$ cat src/rtl/vga_monitor.sv
`timescale 1ns/1ps
`default_nettype none
// ==== vga_monitor : VGA sink -- sync timing measurement, lock tracking, per-frame pixel checksum ====
// Rev 1.0
module vga_monitor #(
  parameter bit SYNC_POL    = 1'b1,
  parameter int LOCK_FRAMES = 2,
  parameter int HS_TIMEOUT  = 4095
) (
  input  logic        vga_clk,
  input  logic        reset_n,
  input  logic        vga_hs,
  input  logic        vga_vs,
  input  logic [4:0]  vga_r,
  input  logic [5:0]  vga_g,
  input  logic [4:0]  vga_b,
  output logic [11:0] h_total,
  output logic [11:0] h_sync_w,
  output logic [10:0] v_total,
  output logic [10:0] v_sync_w,
  output logic [23:0] pixel_sum,
  output logic        frame_done,
  output logic        locked,
  output logic        sync_err
);

  typedef enum logic [1:0] {
    SEARCH  = 2'd0,
    MEASURE = 2'd1,
    LOCKED  = 2'd2
  } state_t;

  localparam logic [11:0] c_HCNT_MAX = 12'hFFF;
  localparam logic [10:0] c_VCNT_MAX = 11'h7FF;
  localparam logic [11:0] c_TIMEOUT  = 12'(HS_TIMEOUT);
  localparam logic [3:0]  c_LOCK     = 4'(LOCK_FRAMES);

  state_t      r_state, w_state_nx;
  logic        r_hs_a, r_hs_b, r_vs_a, r_vs_b;
  logic [4:0]  r_r, r_b;
  logic [5:0]  r_g;
  logic [11:0] r_hcnt, r_hper, r_hsw_cnt, r_hsw_meas;
  logic [10:0] r_vcnt, r_vsw_cnt;
  logic [23:0] r_acc;
  logic [3:0]  r_match, w_match_nx, w_match_inc;
  logic        r_have_base, w_base_nx, r_to_fired;
  logic        w_upd, w_err;

  logic        w_hs_a_on, w_hs_b_on, w_vs_a_on, w_vs_b_on;
  logic        w_hs_rise, w_hs_fall, w_vs_rise;
  logic [11:0] w_hcnt_inc, w_line_per;
  logic [10:0] w_vcnt_inc, w_vtot;
  logic [23:0] w_pix, w_sum_tot;
  logic        w_timeout, w_to_pulse, w_same, w_hs_bad;

  assign w_hs_a_on = (r_hs_a == SYNC_POL);
  assign w_hs_b_on = (r_hs_b == SYNC_POL);
  assign w_vs_a_on = (r_vs_a == SYNC_POL);
  assign w_vs_b_on = (r_vs_b == SYNC_POL);
  assign w_hs_rise = w_hs_a_on & ~w_hs_b_on;
  assign w_hs_fall = ~w_hs_a_on & w_hs_b_on;
  assign w_vs_rise = w_vs_a_on & ~w_vs_b_on;

  assign w_hcnt_inc = (r_hcnt == c_HCNT_MAX) ? r_hcnt : r_hcnt + 12'd1;
  assign w_line_per = w_hs_rise ? r_hcnt : r_hper;
  assign w_vcnt_inc = (r_vcnt == c_VCNT_MAX) ? r_vcnt : r_vcnt + 11'd1;
  // A line starting on the same cycle as vsync belongs to the frame that is ending.
  assign w_vtot     = w_hs_rise ? w_vcnt_inc : r_vcnt;
  assign w_pix      = 24'(r_r) + 24'(r_g) + 24'(r_b);
  assign w_sum_tot  = r_acc + w_pix;

  // An hs edge this cycle proves the link is alive even if hcnt is saturated.
  assign w_timeout   = (r_hcnt >= c_TIMEOUT) & ~w_hs_rise;
  assign w_to_pulse  = w_timeout & (~r_to_fired | (r_state != SEARCH));
  assign w_same      = (w_line_per == h_total) && (w_vtot == v_total);
  assign w_hs_bad    = w_hs_rise && (r_hcnt != h_total);
  assign w_match_inc = r_match + 4'd1;
  assign locked      = (r_state == LOCKED);

  always_ff @(posedge vga_clk or negedge reset_n) begin
    if (!reset_n) begin
      r_hs_a <= ~SYNC_POL;
      r_hs_b <= ~SYNC_POL;
      r_vs_a <= ~SYNC_POL;
      r_vs_b <= ~SYNC_POL;
      r_r    <= '0;
      r_g    <= '0;
      r_b    <= '0;
    end else begin
      r_hs_a <= vga_hs;
      r_hs_b <= r_hs_a;
      r_vs_a <= vga_vs;
      r_vs_b <= r_vs_a;
      r_r    <= vga_r;
      r_g    <= vga_g;
      r_b    <= vga_b;
    end
  end

  always_ff @(posedge vga_clk or negedge reset_n) begin
    if (!reset_n) begin
      r_hcnt     <= '0;
      r_hper     <= '0;
      r_hsw_cnt  <= '0;
      r_hsw_meas <= '0;
      r_vcnt     <= '0;
      r_vsw_cnt  <= '0;
      r_acc      <= '0;
    end else begin
      r_hcnt <= w_hs_rise ? 12'd1 : w_hcnt_inc;
      if (w_hs_rise) r_hper <= r_hcnt;

      if (w_hs_rise)
        r_hsw_cnt <= 12'd1;
      else if (w_hs_a_on && (r_hsw_cnt != c_HCNT_MAX))
        r_hsw_cnt <= r_hsw_cnt + 12'd1;
      if (w_hs_fall) r_hsw_meas <= r_hsw_cnt;

      if (w_vs_rise)
        r_vcnt <= '0;
      else if (w_hs_rise)
        r_vcnt <= w_vcnt_inc;

      if (w_vs_rise)
        r_vsw_cnt <= w_hs_rise ? 11'd1 : 11'd0;
      else if (w_hs_rise && w_vs_a_on && (r_vsw_cnt != c_VCNT_MAX))
        r_vsw_cnt <= r_vsw_cnt + 11'd1;

      r_acc <= w_vs_rise ? 24'd0 : w_sum_tot;
    end
  end

  always_ff @(posedge vga_clk or negedge reset_n) begin
    if (!reset_n) begin
      h_total    <= '0;
      h_sync_w   <= '0;
      v_total    <= '0;
      v_sync_w   <= '0;
      pixel_sum  <= '0;
      frame_done <= 1'b0;
      sync_err   <= 1'b0;
    end else begin
      frame_done <= w_upd;
      sync_err   <= w_err;
      if (w_upd) begin
        h_total   <= w_line_per;
        h_sync_w  <= r_hsw_meas;
        v_total   <= w_vtot;
        v_sync_w  <= r_vsw_cnt;
        pixel_sum <= w_sum_tot;
      end
    end
  end

  always_ff @(posedge vga_clk or negedge reset_n) begin
    if (!reset_n) begin
      r_state     <= SEARCH;
      r_match     <= '0;
      r_have_base <= 1'b0;
      r_to_fired  <= 1'b0;
    end else begin
      r_state     <= w_state_nx;
      r_match     <= w_match_nx;
      r_have_base <= w_base_nx;
      if (w_to_pulse)
        r_to_fired <= 1'b1;
      else if (r_state != SEARCH)
        r_to_fired <= 1'b0;
    end
  end

  always_comb begin
    w_state_nx = r_state;
    w_match_nx = r_match;
    w_base_nx  = r_have_base;
    w_upd      = 1'b0;
    w_err      = 1'b0;
    unique case (r_state)
      SEARCH: begin
        if (w_vs_rise) begin
          w_state_nx = MEASURE;
          w_match_nx = '0;
          w_base_nx  = 1'b0;
        end
      end
      MEASURE: begin
        if (w_vs_rise) begin
          w_upd = 1'b1;
          if (!r_have_base) begin
            w_base_nx  = 1'b1;
            w_match_nx = '0;
          end else if (w_same) begin
            w_match_nx = w_match_inc;
            if (w_match_inc >= c_LOCK) w_state_nx = LOCKED;
          end else begin
            w_match_nx = '0;
          end
        end
      end
      LOCKED: begin
        if (w_vs_rise) w_upd = 1'b1;
        if (w_hs_bad || (w_vs_rise && (w_vtot != v_total))) begin
          w_state_nx = SEARCH;
          w_err      = 1'b1;
        end
      end
      default: w_state_nx = SEARCH;
    endcase
    if (w_timeout) begin
      w_state_nx = SEARCH;
      w_err      = w_err | w_to_pulse;
    end
  end

endmodule
`default_nettype wire
$ cat config.mk
export PLATFORM = asap7
export DESIGN_NAME = vga_monitor
export DESIGN_NICKNAME = d
export VERILOG_FILES = /design/src/rtl/vga_monitor.sv
export SDC_FILE = /design/constraint.sdc
export NUM_CORES = 1
export LEC_CHECK = 0
export ABC_AREA = 0
export BUFFER_PORTS_ARGS = -buffer_cell BUFx2_ASAP7_75t_R
export CAP_MARGIN = 20
export CORE_MARGIN = 1.5
export CORE_UTILIZATION = 51
export CORNER = WC
export DETAILED_ROUTE_END_ITERATION = 6
export GPL_TIMING_DRIVEN = 1
export PLACE_DENSITY = 0.71
export SLEW_MARGIN = 5
export SYNTH_ARGS = -nofsm -noshare
export SYNTH_HDL_FRONTEND = slang
export SYNTH_SLANG_ARGS = --single-unit
export TNS_END_PERCENT = 30
$ cat constraint.sdc
# times in ps, capacitances in fF
create_clock -name vga_clk -period 999 [get_ports vga_clk]
set_input_delay 99.9 -clock vga_clk [delete_from_list [all_inputs] [get_ports vga_clk]]
set_output_delay 99.9 -clock vga_clk [all_outputs]
set_load 1 [all_outputs]
[Word level (Yosys, flattened, before mapping)]
Index checks and enable logic that the tools add are counted.
Storage, ports and cells
  register bits after elaboration: 194
  output and inout port bits: 73
  word-level logic and storage cells: 117
Operators by class
  add/sub/neg operators: 8
  order comparisons: 2
  eq/ne operators: 19
  multiplexer cells: 35
  bitwise logic cells: 12
  reductions and logical operators: 16
Operators by type and width (count)
  12-bit 2-to-1 mux: 5
  11-bit 2-to-1 mux: 5
  12-bit by 1-bit adder with 12-bit output, second input constant: 2
  24-bit by 8-bit adder with 24-bit output: 1
  24-bit 2-to-1 mux: 1
  11-bit by 1-bit adder with 11-bit output, second input constant: 2
  4-bit 2-to-1 mux: 4
  3-bit inequality test, second input constant: 5
  2-bit 2-to-1 mux: 7
  12-bit == test: 1
  12-bit == test, second input constant: 1
  12-bit greater-or-equal comparator, second input constant: 1
  12-bit inequality test: 1
  12-bit inequality test, second input constant: 1
  11-bit == test: 1
  11-bit == test, second input constant: 1
  11-bit inequality test: 1
  11-bit inequality test, second input constant: 1
  1-bit 2-to-1 mux: 10
  2-bit nonzero test: 5
  7-bit by 5-bit adder with 8-bit output: 1
  4-bit one-hot mux with 2 select lines: 1
  5-bit by 6-bit adder with 7-bit output: 1
  1-bit logical AND: 6
  16 further kinds: 27

[Longest topological paths before layout]
Gate-level depths: netlist of the first run.
  word-level depth: 10
  depth in mapped cells: 12

[Worst setup path after synthesis of the first run]
Ideal clock, no wire load.
  path kind: flip-flop to flip-flop
  start point: register r_b[1]
  end point: register r_acc[14]
  setup time: 33.9 ps
  arrival: 782.6 ps
  required time: 965.1 ps
  setup slack: 182.5 ps
  stages on the path, launching flop included: 13
  clock period less this slack: 816.5 ps
  cell sequence: DFFASRHQNx1 INVx1 FAx1 FAx1 NAND2x1 FAx1 OA211x2 OR4x1 AO221x1 MAJx2 AND3x1 XNOR2x2 AND2x2
Between the ends
  longest elaborated chain between the ends: 3
RTL lines
  start, declared: line 40  | logic [4:0] r_r, r_b;
  start signal, assigned: line 96  | r_b <= vga_b;
  7-bit by 5-bit adder with 8-bit output: line 69  | assign w_pix = 24'(r_r) + 24'(r_g) + 24'(r_b);
  24-bit by 8-bit adder with 24-bit output: line 70  | assign w_sum_tot = r_acc + w_pix;
  24-bit 2-to-1 mux: line 129  | r_acc <= w_vs_rise ? 24'd0 : w_sum_tot;
  end signal, assigned: line 129
  end, declared: line 44  | logic [23:0] r_acc;
Every way passes these cells.
A chain may end at the register's enable or synchronous reset.

[Worst setup path after layout of the first run]
Ends and elaborated chain as after synthesis.

==> results.md, run 1 <==
- The run finished with clean final reports.
- TritonCTS built the clock tree.
- The routed layout has about 9400 vias.
- The type of the worst setup path is flip-flop to flip-flop.
- Buffers placed on the I/O ports in this run total roughly 90.
- For this run the aggregate overflow at the end of global routing stands at 0.
- The number of clock buffers added by TritonCTS is 17.
- On the critical path the largest part of the delay comes from adder cells.
- The dominant register cell in the synthesized netlist is DFFASRHQNx1_ASAP7_75t_R.
- For this design the ratio of total power to cell area is 2870 mW/mm².
- The number of H-tree branching levels is 4.
- The number of primary I/O pins is 93.
- The worst max-slew margin expressed relative to the limit is 0.294.
- Entering global routing, the biggest net connects 84 pins.
- The DRC violation count after routing is 0.
- The final count of hold timing violations is 0.
- The M3 wirelength from detailed routing is 1270 µm.
- The die covers roughly 400 µm².
- The count of endpoints failing setup in the final report is 0.
- The number of hold-repair buffers added at the cts stage is 37.
- The tool flagged a number of max-cap violations equal to 0.
- The slowest library cell on the worst path is FAx1_ASAP7_75t_R.
- The most numerous cell type found on the critical path is FAx1_ASAP7_75t_R.
- The die outline height is approximately 20 µm.
- Yosys instantiated no cell more often than DFFASRHQNx1_ASAP7_75t_R.
- The worst-skew pair later-pin latency is about 130 ps.
- The clock-pin slew reported for the worst setup and hold paths after clock tree synthesis is 29 ps.
- The buffering stage count on the worst path with inverters included is 1.
- The violation count after the first detailed-routing iteration is around 260.
- The delay of the slowest critical-path stage is between 150 and 200 ps.
- The number of global-route vias before repair was ~8600.
- The post-synthesis sequential element count is ~190.
- The count of cells resized by post-cts repair is 0.
- The type of element launching the critical path is a flip-flop.
- For this run, the number of Yosys warnings is 1.
- The data required time of the worst path is around 1100 ps.
- For this design the static power due to leakage is about 1.7 µW.
- Setup repair after global routing left no endpoint under its margin.
- The type of the worst min-delay path is input pin to flip-flop.
- The synthesized instance count is ~980.
- The final setup TNS is 0 ps.
- The overall fraction of global-route tracks in use is 0.0794.
- The global-route wire length before repair is approximately 4300 µm.
- Counting I/O delays and the setup requirement, the final critical path takes ~900 ps.
- Ranked by total cell area, the synthesized netlist is headed by DFFASRHQNx1_ASAP7_75t_R 50%, AND2x2_ASAP7_75t_R 5.2%, INVx1_ASAP7_75t_R 4.1%.
- Averaged over all synthesized cells, the footprint is about 0.15 µm².
- 0 antenna diodes ended up in the layout.
- The post-placement cell area is 164 µm².
- In the detailed route, the total length drawn on M4 is 218 µm.
- The number of fillers in the final layout is 1572.
- The tree built by TritonCTS fans out to between 150 and 200 sinks.
- The final net count is 1315.
- Across the routed clock network, the largest skew measured is slightly below 10 ps.
- After detailed routing, the average wire length per cell comes to 1.82 µm.
- The area inside the core boundary is between 200 and 300 µm².
- After detailed routing, the number of vias per cell comes to between 6 and 7.
- The share of the cycle needed by the critical path after routing is 0.895.
- Of the cells placed in the final design, the portion with a size suffix greater than 1 is 0.332.
- The weighted congestion reported at the end of routability-driven placement is between 0.5 and 0.6.
- The wire-length estimate of the detail-placed layout is roughly 1800 µm.
- Buffers added to address setup during post-CTS repair amount to 0.
- Walking the worst path, the cells encountered are INVx1 -> FAx1 -> FAx1 -> NAND2x1 -> FAx1 -> OA211x2 -> OR4x1 -> AO221x1 -> MAJx2 -> AND3x1 -> XNOR2x2 -> AND2x2.
- The synthesized design spends more area on one cell type than any other, namely DFFASRHQNx1_ASAP7_75t_R.
- Of the post-synthesis cell area, the dominant cell type holds 0.496.
- In the synthesized netlist, the cells that appear most often are 194 x DFFASRHQNx1_ASAP7_75t_R, 140 x INVx1_ASAP7_75t_R, 88 x AND2x2_ASAP7_75t_R, 57 x OA21x2_ASAP7_75t_R, 56 x AO21x1_ASAP7_75t_R.
- For this configuration, the core starts out at a cell density of 0.521.
- The first detailed-routing pass took 4 iterations.
- The unique cell type count in the Yosys netlist is about 40.
- The row count is 62.
- The post-synthesis instance area is roughly 150 µm².
- Based on the critical path, the design can be clocked at up to roughly 1100 MHz.
- The max-slew violation count was 0.
- STA classifies the critical path endpoint as a flip-flop.
- The tree is rooted in a BUFx4_ASAP7_75t_R.
- The worst path arrival time is slightly below 1000 ps.
- The number of routed nets with antenna violations is 0.
- The routed length on M2 is around 1100 µm.
- The signed area change from the synthesized netlist to the final layout is 16.8%.
- The x dimension of the die is around 20 µm.
- After synthesis, the share of flip-flops with an asynchronous set or reset is 1.00.
- The share of the yosys chip area belonging to registers is 0.496.
- VDD sags by at most roughly 1.9 mV.
- At the pin with the least slew margin, the transition time is approximately 230 ps.
- The final instance area is approximately 170 µm².
- In this run the deepest clock path goes through 2 buffers.
- Wires add up to approximately 2600 µm.
- The top fanout value on the critical path is 8.
==> layout make-up <==
type,instances,area (µm²),area share
clock buffers,19,3.72,0.0215
clock inverters,13,2.27,0.0131
inverters,142,6.28,0.0363
multi-input cells,597,65.0,0.375
flip-flops and latches,194,73.5,0.425
well taps,124,3.62,0.0209
tie cells,194,8.49,0.0490
repair buffers,138,10.2,0.0592
==> where the power goes <==
part	switching [µW]	leakage (µW)	internal (µW)
clock network	71.6	0.101	67.7
logic	82.1	1.15	92.2
registers	17.4	0.422	164
total	171	1.67	324
==> cell families after synthesis <==
logic type / after synthesis / synth area share
flip-flops: 194 / 0.496
AO/OA/AOI/OAI: 187 / 0.147
buffers and inverters: 187 / 0.0652
other: 1 / 0.000295
XOR/XNOR: 60 / 0.0649
AND/OR/NAND/NOR: 337 / 0.209
adder cells (fa/ha/maj): 13 / 0.0169
==> flip-flops by register name, indices dropped and copies added, names as in the netlist, 2 cells and up <==
name and cells:
r_hsw_meas 12, r_g 6, r_b 5, h_total 12
r_hcnt 12, r_r 5, r_state 2, r_hper 12
h_sync_w 12, r_acc 24, r_vcnt 11, pixel_sum 24
r_hsw_cnt 12, v_sync_w 11, v_total 11, r_vsw_cnt 11
r_match 4
==> stage by stage <==
stage	std cells	setup WS, ps	total power, µW	util	hold WS (ps)
after floorplan	1172	182	328	-	71.7
after global placement	1351	138	358	0.577	84.6
after detailed placement	1351	111	360	0.577	84.7
after CTS	1420	104	500	0.608	10.1
after global routing	1421	71.7	516	0.608	12.4
final	1421	105	497	0.608	20.4
==> worst reg2reg max path: stages (launching register included) <==
cell and delay, ps:
DFFASRHQNx1_ASAP7_75t_R 87, INVx1_ASAP7_75t_R 27, FAx1_ASAP7_75t_R 90, FAx1_ASAP7_75t_R 151, NAND2x1_ASAP7_75t_R 61, FAx1_ASAP7_75t_R 56
OA211x2_ASAP7_75t_R 88, OR4x1_ASAP7_75t_R 61, AO221x1_ASAP7_75t_R 55, MAJx2_ASAP7_75t_R 65, AND3x1_ASAP7_75t_R 41, XNOR2x2_ASAP7_75t_R 48
AND2x2_ASAP7_75t_R 29
==> per-layer routing <==
metal | vias to the layer above | GRT usage | share of wire
M7 | - | 0 | 0
M6 | 0 | 0 | 0
M5 | 0 | 0.0157 | 0.018
M4 | 63 | 0.0211 | 0.084
M3 | 446 | 0.156 | 0.49
M2 | 5297 | 0.197 | 0.41
M1 | 3602 | - | -
==> path summary, 6_finish.rpt <==
kind | start | end | slack (ps) | cells past startpoint
max in group asynchronous | reset_n | pixel_sum[14] | 745 | 4
hold / removal | vga_hs | r_hs_a | 20 | 3
setup reg to reg | r_b[1] | r_acc[14] | 105 | 12
min in group asynchronous | reset_n | r_hper[6] | 21 | 3
hold reg to reg | r_hper[3] | r_hper[3] | 84 | 1
setup / recovery | r_b[1] | r_acc[14] | 105 | 12
==> placed cells by master, fill, tap and decap left out, types with 5 or more instances in the layout <==
cell	synthesis	routed
OR5x1_ASAP7_75t_R	5	5
OA21x2_ASAP7_75t_R	57	57
OR3x1_ASAP7_75t_R	38	38
BUFx10_ASAP7_75t_R	0	16
OA211x2_ASAP7_75t_R	6	6
NOR2x1_ASAP7_75t_R	36	36
TIEHIx1_ASAP7_75t_R	1	194
XNOR2x2_ASAP7_75t_R	31	31
AND3x1_ASAP7_75t_R	38	38
INVx1_ASAP7_75t_R	140	139
AO211x2_ASAP7_75t_R	14	14
AND5x1_ASAP7_75t_R	5	5
DFFASRHQNx1_ASAP7_75t_R	194	194
OR4x1_ASAP7_75t_R	29	29
FAx1_ASAP7_75t_R	11	11
BUFx2_ASAP7_75t_R	39	135
AO21x1_ASAP7_75t_R	56	56
NAND2x1_ASAP7_75t_R	55	55
OR2x2_ASAP7_75t_R	18	18
AND4x1_ASAP7_75t_R	18	18
AND2x2_ASAP7_75t_R	88	88
OAI21x1_ASAP7_75t_R	13	13
AOI21x1_ASAP7_75t_R	20	20
XOR2x2_ASAP7_75t_R	29	29
(Power assumes the default switching activity.)
==> run 2: changes to the inputs <==
--- a/config.mk
+++ b/config.mk
@@ -8,12 +8,12 @@
 export ABC_AREA = 0
 export BUFFER_PORTS_ARGS = -buffer_cell BUFx2_ASAP7_75t_R
 export CAP_MARGIN = 20
-export CORE_MARGIN = 1.5
 export CORE_UTILIZATION = 51
 export CORNER = WC
 export DETAILED_ROUTE_END_ITERATION = 6
 export GPL_TIMING_DRIVEN = 1
 export PLACE_DENSITY = 0.71
+export RECOVER_POWER = 100
 export SLEW_MARGIN = 5
 export SYNTH_ARGS = -nofsm -noshare
 export SYNTH_HDL_FRONTEND = slang
==> run 2 against run 1 <==
The run now ends with max-slew violations unresolved. Count of clock-buffer cells in the layout shrank 1. First-iteration DRC count grew 11%. Non-clock buffer count shrank 1. Largest cell class unchanged. Global-route usage grew 0.96 points.
==> results.md, run 2 (synthesis gave the netlist of run 1 again) <==
- The run finished, with violations left.
- The checks that failed: max-slew violations.
- The number of primary I/O pins is 93.
- Of the cells placed in the final design, the portion with a size suffix greater than 1 is 0.328.
- The aggregate routed wire length is roughly 2600 µm.
- 0 antenna diodes ended up in the layout.
- The first global-routing pass estimated around 4200 µm of wire.
- The count of buffers added on input and output ports is 92.
- Post-CTS repair changed the size of 0 cells.
- The number of global-route vias before repair is 8892.
- The worst min-delay path startpoint is vga_hs.
- For this run, design rule violations remaining after detail routing come to 0.
- At the end of the flow the core is filled with cells to 0.608.
- The effective utilization at floorplan is 0.521.
- The average via count per standard cell is around 6.7.
- The detailed-router iteration count before antenna repair is 4.
- The worst path arrival time is just under 1000 ps.
- The type of element launching the critical path is a flip-flop.
- In this run the worst path has a maximum fanout of 8.
- The clock tree from TritonCTS is done.
- The startpoint identified for the worst register-to-register timing path is r_b[1].
- Setup violations remaining at the end of the flow were counted as 0.
- Timing analysis after detailed placement gives a worst setup slack of between 100 and 150 ps.
- The final net count is around 1300.
- The x dimension of the die is 19.0 µm.
- The worst setup margin is 118 ps.
- For the pin with the worst max-slew slack, the measured transition is between 400 and 500 ps.
- The destination of the worst hold path is r_hs_a.
- The total area inside the core boundary comes to 285 µm².
- Buffers inserted during clock tree synthesis total 17.
- The final count of hold timing violations is 0.
- The total overflow left after global routing is 0.
- Counting I/O delays and the setup requirement, the final critical path takes around 880 ps.
- The largest net degree at the start of global routing is 72.
- The max-slew violation count is 263.
- The clock drives a little under 200 sinks.
- STA puts the critical path data required time at ~1100 ps.
- The endpoint identified for the worst register-to-register timing path is r_acc[14].
- The clock-pin slew reported for the worst setup and hold paths after clock tree synthesis is 29 ps.
- The cell depth of the worst min-delay path is 3.
- The H-tree was split into 4 levels.
- In this run the static leakage power is about 1.7 µW.
- The area of the die is 363 µm².
- The tree is rooted in a BUFx4_ASAP7_75t_R.
- The type of the worst min-delay path is input pin to flip-flop.
- The half-perimeter wire length after detailed placement is roughly 1800 µm.
- In this run the remaining antenna-violating nets after routing total 0.
- The violation count after the first detailed-routing iteration is between 200 and 300.
- Setup repair after global routing left no endpoint under its margin.
- The number of vias in the routed layout is 9501.
- The multi-input combinational cells in the finished layout cover a total of between 60 and 70 µm².
- Leaving out fill and tap cells, the most frequent cells in the layout are 194 x DFFASRHQNx1_ASAP7_75t_R, 194 x TIEHIx1_ASAP7_75t_R, 141 x INVx1_ASAP7_75t_R, 137 x BUFx2_ASAP7_75t_R, 88 x AND2x2_ASAP7_75t_R.
- Relative to the synthesized area, the layout overhead comes to 16.9%.
- In this run the core area contains a little over 60 standard-cell rows.
- The worst max-slew margin expressed relative to the limit is -0.485.
- Dividing total power by cell area gives a power density of about 2900 mW/mm².
- For this run, the top clock speed supported by timing is between 1000 and 1500 MHz.
- The critical path in this run is classified as flip-flop to flip-flop.
- Counting cells, the worst reg-to-reg path comes to 12.
- In the final layout, the registers with the most flip-flops are pixel_sum x24, r_acc x24.
- The worst vdd rail ir drop is around 1.6 mV.
- The setup check on the worst reg-to-reg path leaves a slack of around 120 ps.
- The number of fillers in the final layout is about 1500.
- The clock passes through at most 2 buffers.
- After detailed routing, the average wire length per cell comes to about 1.8 µm.
- Max-cap violations in this run came to 0.
- Measured along the y axis, the die boundary spans roughly 19 µm.
- The post-CTS setup buffer count is 0.
- The register area is roughly 74 µm².
- The worst clock skew is between 9 and 10 ps.
- STA classifies the critical path endpoint as a flip-flop.
- For this run, the total global-route usage over all layers was measured as 0.0890.
- After routing, the total negative slack on setup checks comes to 0 ps.
- The share of the cycle needed by the critical path after routing is 0.882.
- The worst-skew pair later-pin latency is about 130 ps.
- The weighted congestion reported at the end of routability-driven placement is 0.562.
[run 2: cell count changes in the layout (fill, tap and decap cells not counted), sizes merged]
cell,previous run,this run
CKINVDC,4,7
BUF,157,155
INV,151,149
[run 2: critical path, stage by stage, from the launching register on]
cell,delay [ps]
DFFASRHQNx1_ASAP7_75t_R,89
INVx1_ASAP7_75t_R,28
FAx1_ASAP7_75t_R,87
FAx1_ASAP7_75t_R,147
NAND2x1_ASAP7_75t_R,58
FAx1_ASAP7_75t_R,55
OA211x2_ASAP7_75t_R,89
OR4x1_ASAP7_75t_R,59
AO221x1_ASAP7_75t_R,55
MAJx2_ASAP7_75t_R,64
AND3x1_ASAP7_75t_R,39
XNOR2x2_ASAP7_75t_R,47
AND2x2_ASAP7_75t_R,29
[run 2: how the worst max path moves through the flow]
| stage | startpoint | to | slack (ps) | depth (start not counted) |
|---|---|---|---|---|
| CTS | r_b[1] | r_acc[14] | 117 | 12 |
| global route | r_b[1] | r_acc[14] | 85 | 12 |
| floorplan | r_b[1] | r_acc[14] | 182 | 12 |
| finish | r_b[1] | r_acc[14] | 118 | 12 |
| global placement | r_b[1] | r_acc[14] | 138 | 12 |
| detailed placement | r_b[1] | r_acc[14] | 123 | 12 |
[run 2: metal layers]
layer | wire length, µm | GRT usage | vias up
M7 | 0 | 0 | -
M1 | - | - | 3600
M2 | 1030 | 0.213 | 5396
M5 | 60 | 0.0220 | 0
M4 | 220 | 0.0256 | 65
M3 | 1270 | 0.177 | 440
M6 | 0 | 0 | 0
[run 2: timing repair]
item,CTS,global route
hold endpoints to repair,85,0
setup endpoints to repair,0,0
hold buffers,37,0
[run 2: final cells by class]
cell class,count,area share
clock buffers,18,0.0206
repair buffers,137,0.0577
tie cells,194,0.0490
flip-flops and latches,194,0.425
inverters,142,0.0361
multi-input cells,597,0.374
well taps,124,0.0209
clock inverters,14,0.0173
[run 2: metrics by stage]
step	area (µm²)	hold WS [ps]	power [µW]	cells
after global placement	164	84.8	358	1351
after CTS	174	9.32	502	1420
after detailed placement	164	86.3	359	1351
after global routing	173	10.0	518	1420
after floorplan	157	71.7	328	1172
final	173	19.9	499	1420
[run 2: report_power, final]
group          internal (µW)  total [µW]  switching, µW
Combinational           91.9         175           82.2
Sequential               165         182           17.2
Clock                   66.9         142           74.7
==> run 3: changes to the inputs <==
--- a/config.mk
+++ b/config.mk
@@ -10,6 +10,7 @@
 export CAP_MARGIN = 20
 export CORE_UTILIZATION = 51
 export CORNER = WC
+export CTS_BUF_LIST = BUFx4_ASAP7_75t_R
 export DETAILED_ROUTE_END_ITERATION = 6
 export GPL_TIMING_DRIVEN = 1
 export PLACE_DENSITY = 0.71
==> run 3 against run 2 <==
The flow still finishes with violations (max-slew violations). First-iteration DRC count decreased by 15%. Maximum frequency decreased by 0.43%. Non-clock buffer count unchanged. Clock power decreased by 27%. Register-to-register slack got worse by 4 ps. Final area decreased by 1.0%. Hold slack improved by 2.8 ps. Via count decreased by 0.59%. Die area unchanged. Sequential share of layout area increased by 0.44 points. Worst setup slack got worse by 3.8 ps. Critical path type unchanged. Critical endpoint unchanged. Largest cell class unchanged. Largest power group unchanged.
==> results.md, run 3 (synthesis gave the netlist of run 1 again) <==
- The final setup TNS is 0 ps.
- The routed design uses 1270 µm of M3 wire.
- In the final layout, the registers with the most flip-flops are pixel_sum x24, r_acc x24.
- The effective utilization at floorplan is 0.521.
- The worst path arrival time is approximately 1000 ps.
- STA classifies the critical path endpoint as a flip-flop.
- The aggregate routed wire length is ~2600 µm.
- The DRC violation count after routing is 0.
- The library cells used most frequently in the layout, excluding fill and tap cells, are 194 x DFFASRHQNx1_ASAP7_75t_R, 194 x TIEHIx1_ASAP7_75t_R, 141 x INVx1_ASAP7_75t_R, 137 x BUFx2_ASAP7_75t_R, 88 x AND2x2_ASAP7_75t_R.
- The max-slew violation count is approximately 260.
- The floorplan step defined a core boundary enclosing 285 µm².
- After floorplanning, the core was divided into a little over 60 placement rows.
- The tool flagged a number of max-cap violations equal to 0.
- The area of the die is approximately 360 µm².
- The diode insertion count for antenna repair is 0.
- IR analysis of the VDD net gives a maximum drop of between 1.5 and 2 mV.
- The pre-antenna-repair detailed-routing pass consisted of 4 iterations.
- Summed over all cells, the static leakage comes to ~1.6 µW.
- At the later pin of the worst-skew pair, clock insertion delay measures 120 ps.
- Setup repair after global routing left no endpoint under its margin.
- The final net count is 1314.
- Detailed placement finished with a half-perimeter wire length of 1770 µm.
- The total clock buffers created by CTS is 17.
- The transition time at the pin with the least slew margin is between 400 and 500 ps.
- The min-delay analysis places its worst path in the category input pin to flip-flop.
- The count of nets left with antenna violations once routing finished came out at 0.
- The cell class contributing the biggest share of worst-path delay is adder cells.
- The clock passes through at most 2 buffers.
- Between clock sinks in the finished design, the worst skew comes to about 11 ps.
- During I/O placement, the number of pins put on the boundary was 93.
- The global-route wire length before repair is about 4200 µm.
- In this run the clock root is driven by a BUFx4_ASAP7_75t_R.
- The most used cell along the critical path is FAx1_ASAP7_75t_R.
- The count of cells resized by post-cts repair is 0.
- The critical path in this run is classified as flip-flop to flip-flop.
- STA puts the critical path data required time at approximately 1100 ps.
- The flow ran to the end, but the final reports show violations.
- The routed length on M2 is 1020 µm.
- Along the worst path, the maximum fanout reaches 8.
- For this design the ratio of total power to cell area is between 2000 and 3000 mW/mm².
- The layout has roughly 1500 filler cells.
- The smallest clock period supported by the final layout is computed as 885 ps.
- After detailed placement, the total cell area comes to 164 µm².
- The worst hold slack is about 23 ps.
- In this run the tightest slew margin relative to its limit is -0.481.
- The die outline height is between 15 and 20 µm.
- Based on the critical path, the design can be clocked at up to around 1100 MHz.
- The type of element launching the critical path is a flip-flop.
- The H-tree generated during clock tree synthesis spans 4 levels.
- The buffering stage count on the worst path with inverters included is 1.
- Summed over all layers, the global routing overflow is 0.
- The total length of routed M4 wires is ~220 µm.
- Dividing the detail-routed wire length by the instance count gives 1.81 µm.
- The share of the cycle needed by the critical path after routing is 0.886.
- The area growth from synthesis to layout is 15.7%.
- The largest net degree at the start of global routing is 72.
- In the routed layout, each cell is associated on average with a via count of ~6.7.
- The final instance area is around 170 µm².
- The number of sinks on the clock net is roughly 190.
- The delay of the slowest critical-path stage is about 150 ps.
- The final count of hold timing violations is 0.
- The number of global-route vias before repair is 8903.
- The detailed router finished its first iteration with 240 violations.
- Of the cells placed in the final design, the portion with a size suffix greater than 1 is 0.328.
- The critical path goes through INVx1 -> FAx1 -> FAx1 -> NAND2x1 -> FAx1 -> OA211x2 -> OR4x1 -> AO221x1 -> MAJx2 -> AND3x1 -> XNOR2x2 -> AND2x2.
- The die is 19.0 µm wide.
- The slowest library cell on the worst path is FAx1_ASAP7_75t_R.
- For this block, the via count after detailed routing is around 9400.
- TritonCTS built the clock tree.
- The overall fraction of global-route tracks in use is 0.0884.
- Routability-driven placement finished with a final weighted congestion of 0.562.
- The final reports fail on max-slew violations.
- Setup violations remaining at the end of the flow were counted as 0.
- The number of input and output port buffers inserted is 92.
- Clock-pin slew was measured on the worst setup and hold paths at around 52 ps.
[run 3: cell type report]
cell class,count,area (µm²),share of cell area
flip-flops and latches,194,73.5,0.429
tie cells,194,8.49,0.0495
well taps,124,3.62,0.0211
inverters,142,6.25,0.0365
multi-input cells,597,64.8,0.378
clock buffers,17,1.74,0.0101
repair buffers,137,9.99,0.0583
clock inverters,15,3.05,0.0178
[run 3: final timing paths]
kind                       cells past startpoint          start       endpoint  slack, ps
min in group asynchronous                      2        reset_n      r_hper[6]        101
max reg2reg                                   12         r_b[1]      r_acc[14]        114
min                                            3         vga_hs         r_hs_a         23
max in group asynchronous                      3        reset_n  pixel_sum[13]        493
min reg2reg                                    1  r_hsw_meas[7]  r_hsw_meas[7]         86
max                                           12         r_b[1]      r_acc[14]        114
[run 3: per-stage QoR]
step | setup WS (ps) | instances | power, µW | util
floorplan | 182 | 1172 | 328 | -
global placement | 138 | 1351 | 358 | 0.577
detailed placement | 123 | 1351 | 359 | 0.577
CTS | 113 | 1418 | 463 | 0.603
global route | 81.9 | 1420 | 479 | 0.602
finish | 114 | 1420 | 461 | 0.602
[run 3: layer usage]
| layer | share of wire | track usage |
|---|---|---|
| M2 | 0.40 | 0.211 |
| M3 | 0.49 | 0.179 |
| M4 | 0.085 | 0.0236 |
| M5 | 0.023 | 0.0210 |
| M6 | 0 | 0 |
| M7 | 0 | 0 |
[run 3: report_power, final]
part | switching, µW | internal, µW
logic | 82.5 | 91.9
registers | 17.1 | 164
clock network | 70.8 | 33.1
[run 3: repair_timing]
item	in CTS	in global routing
endpoints found under the hold margin	85	2
hold buffers	35	2
setup buffers	0	0
[run 3: worst min-delay path: cells and delay by family]
kind	cells	cell delay, ps
buffers and inverters	3	75
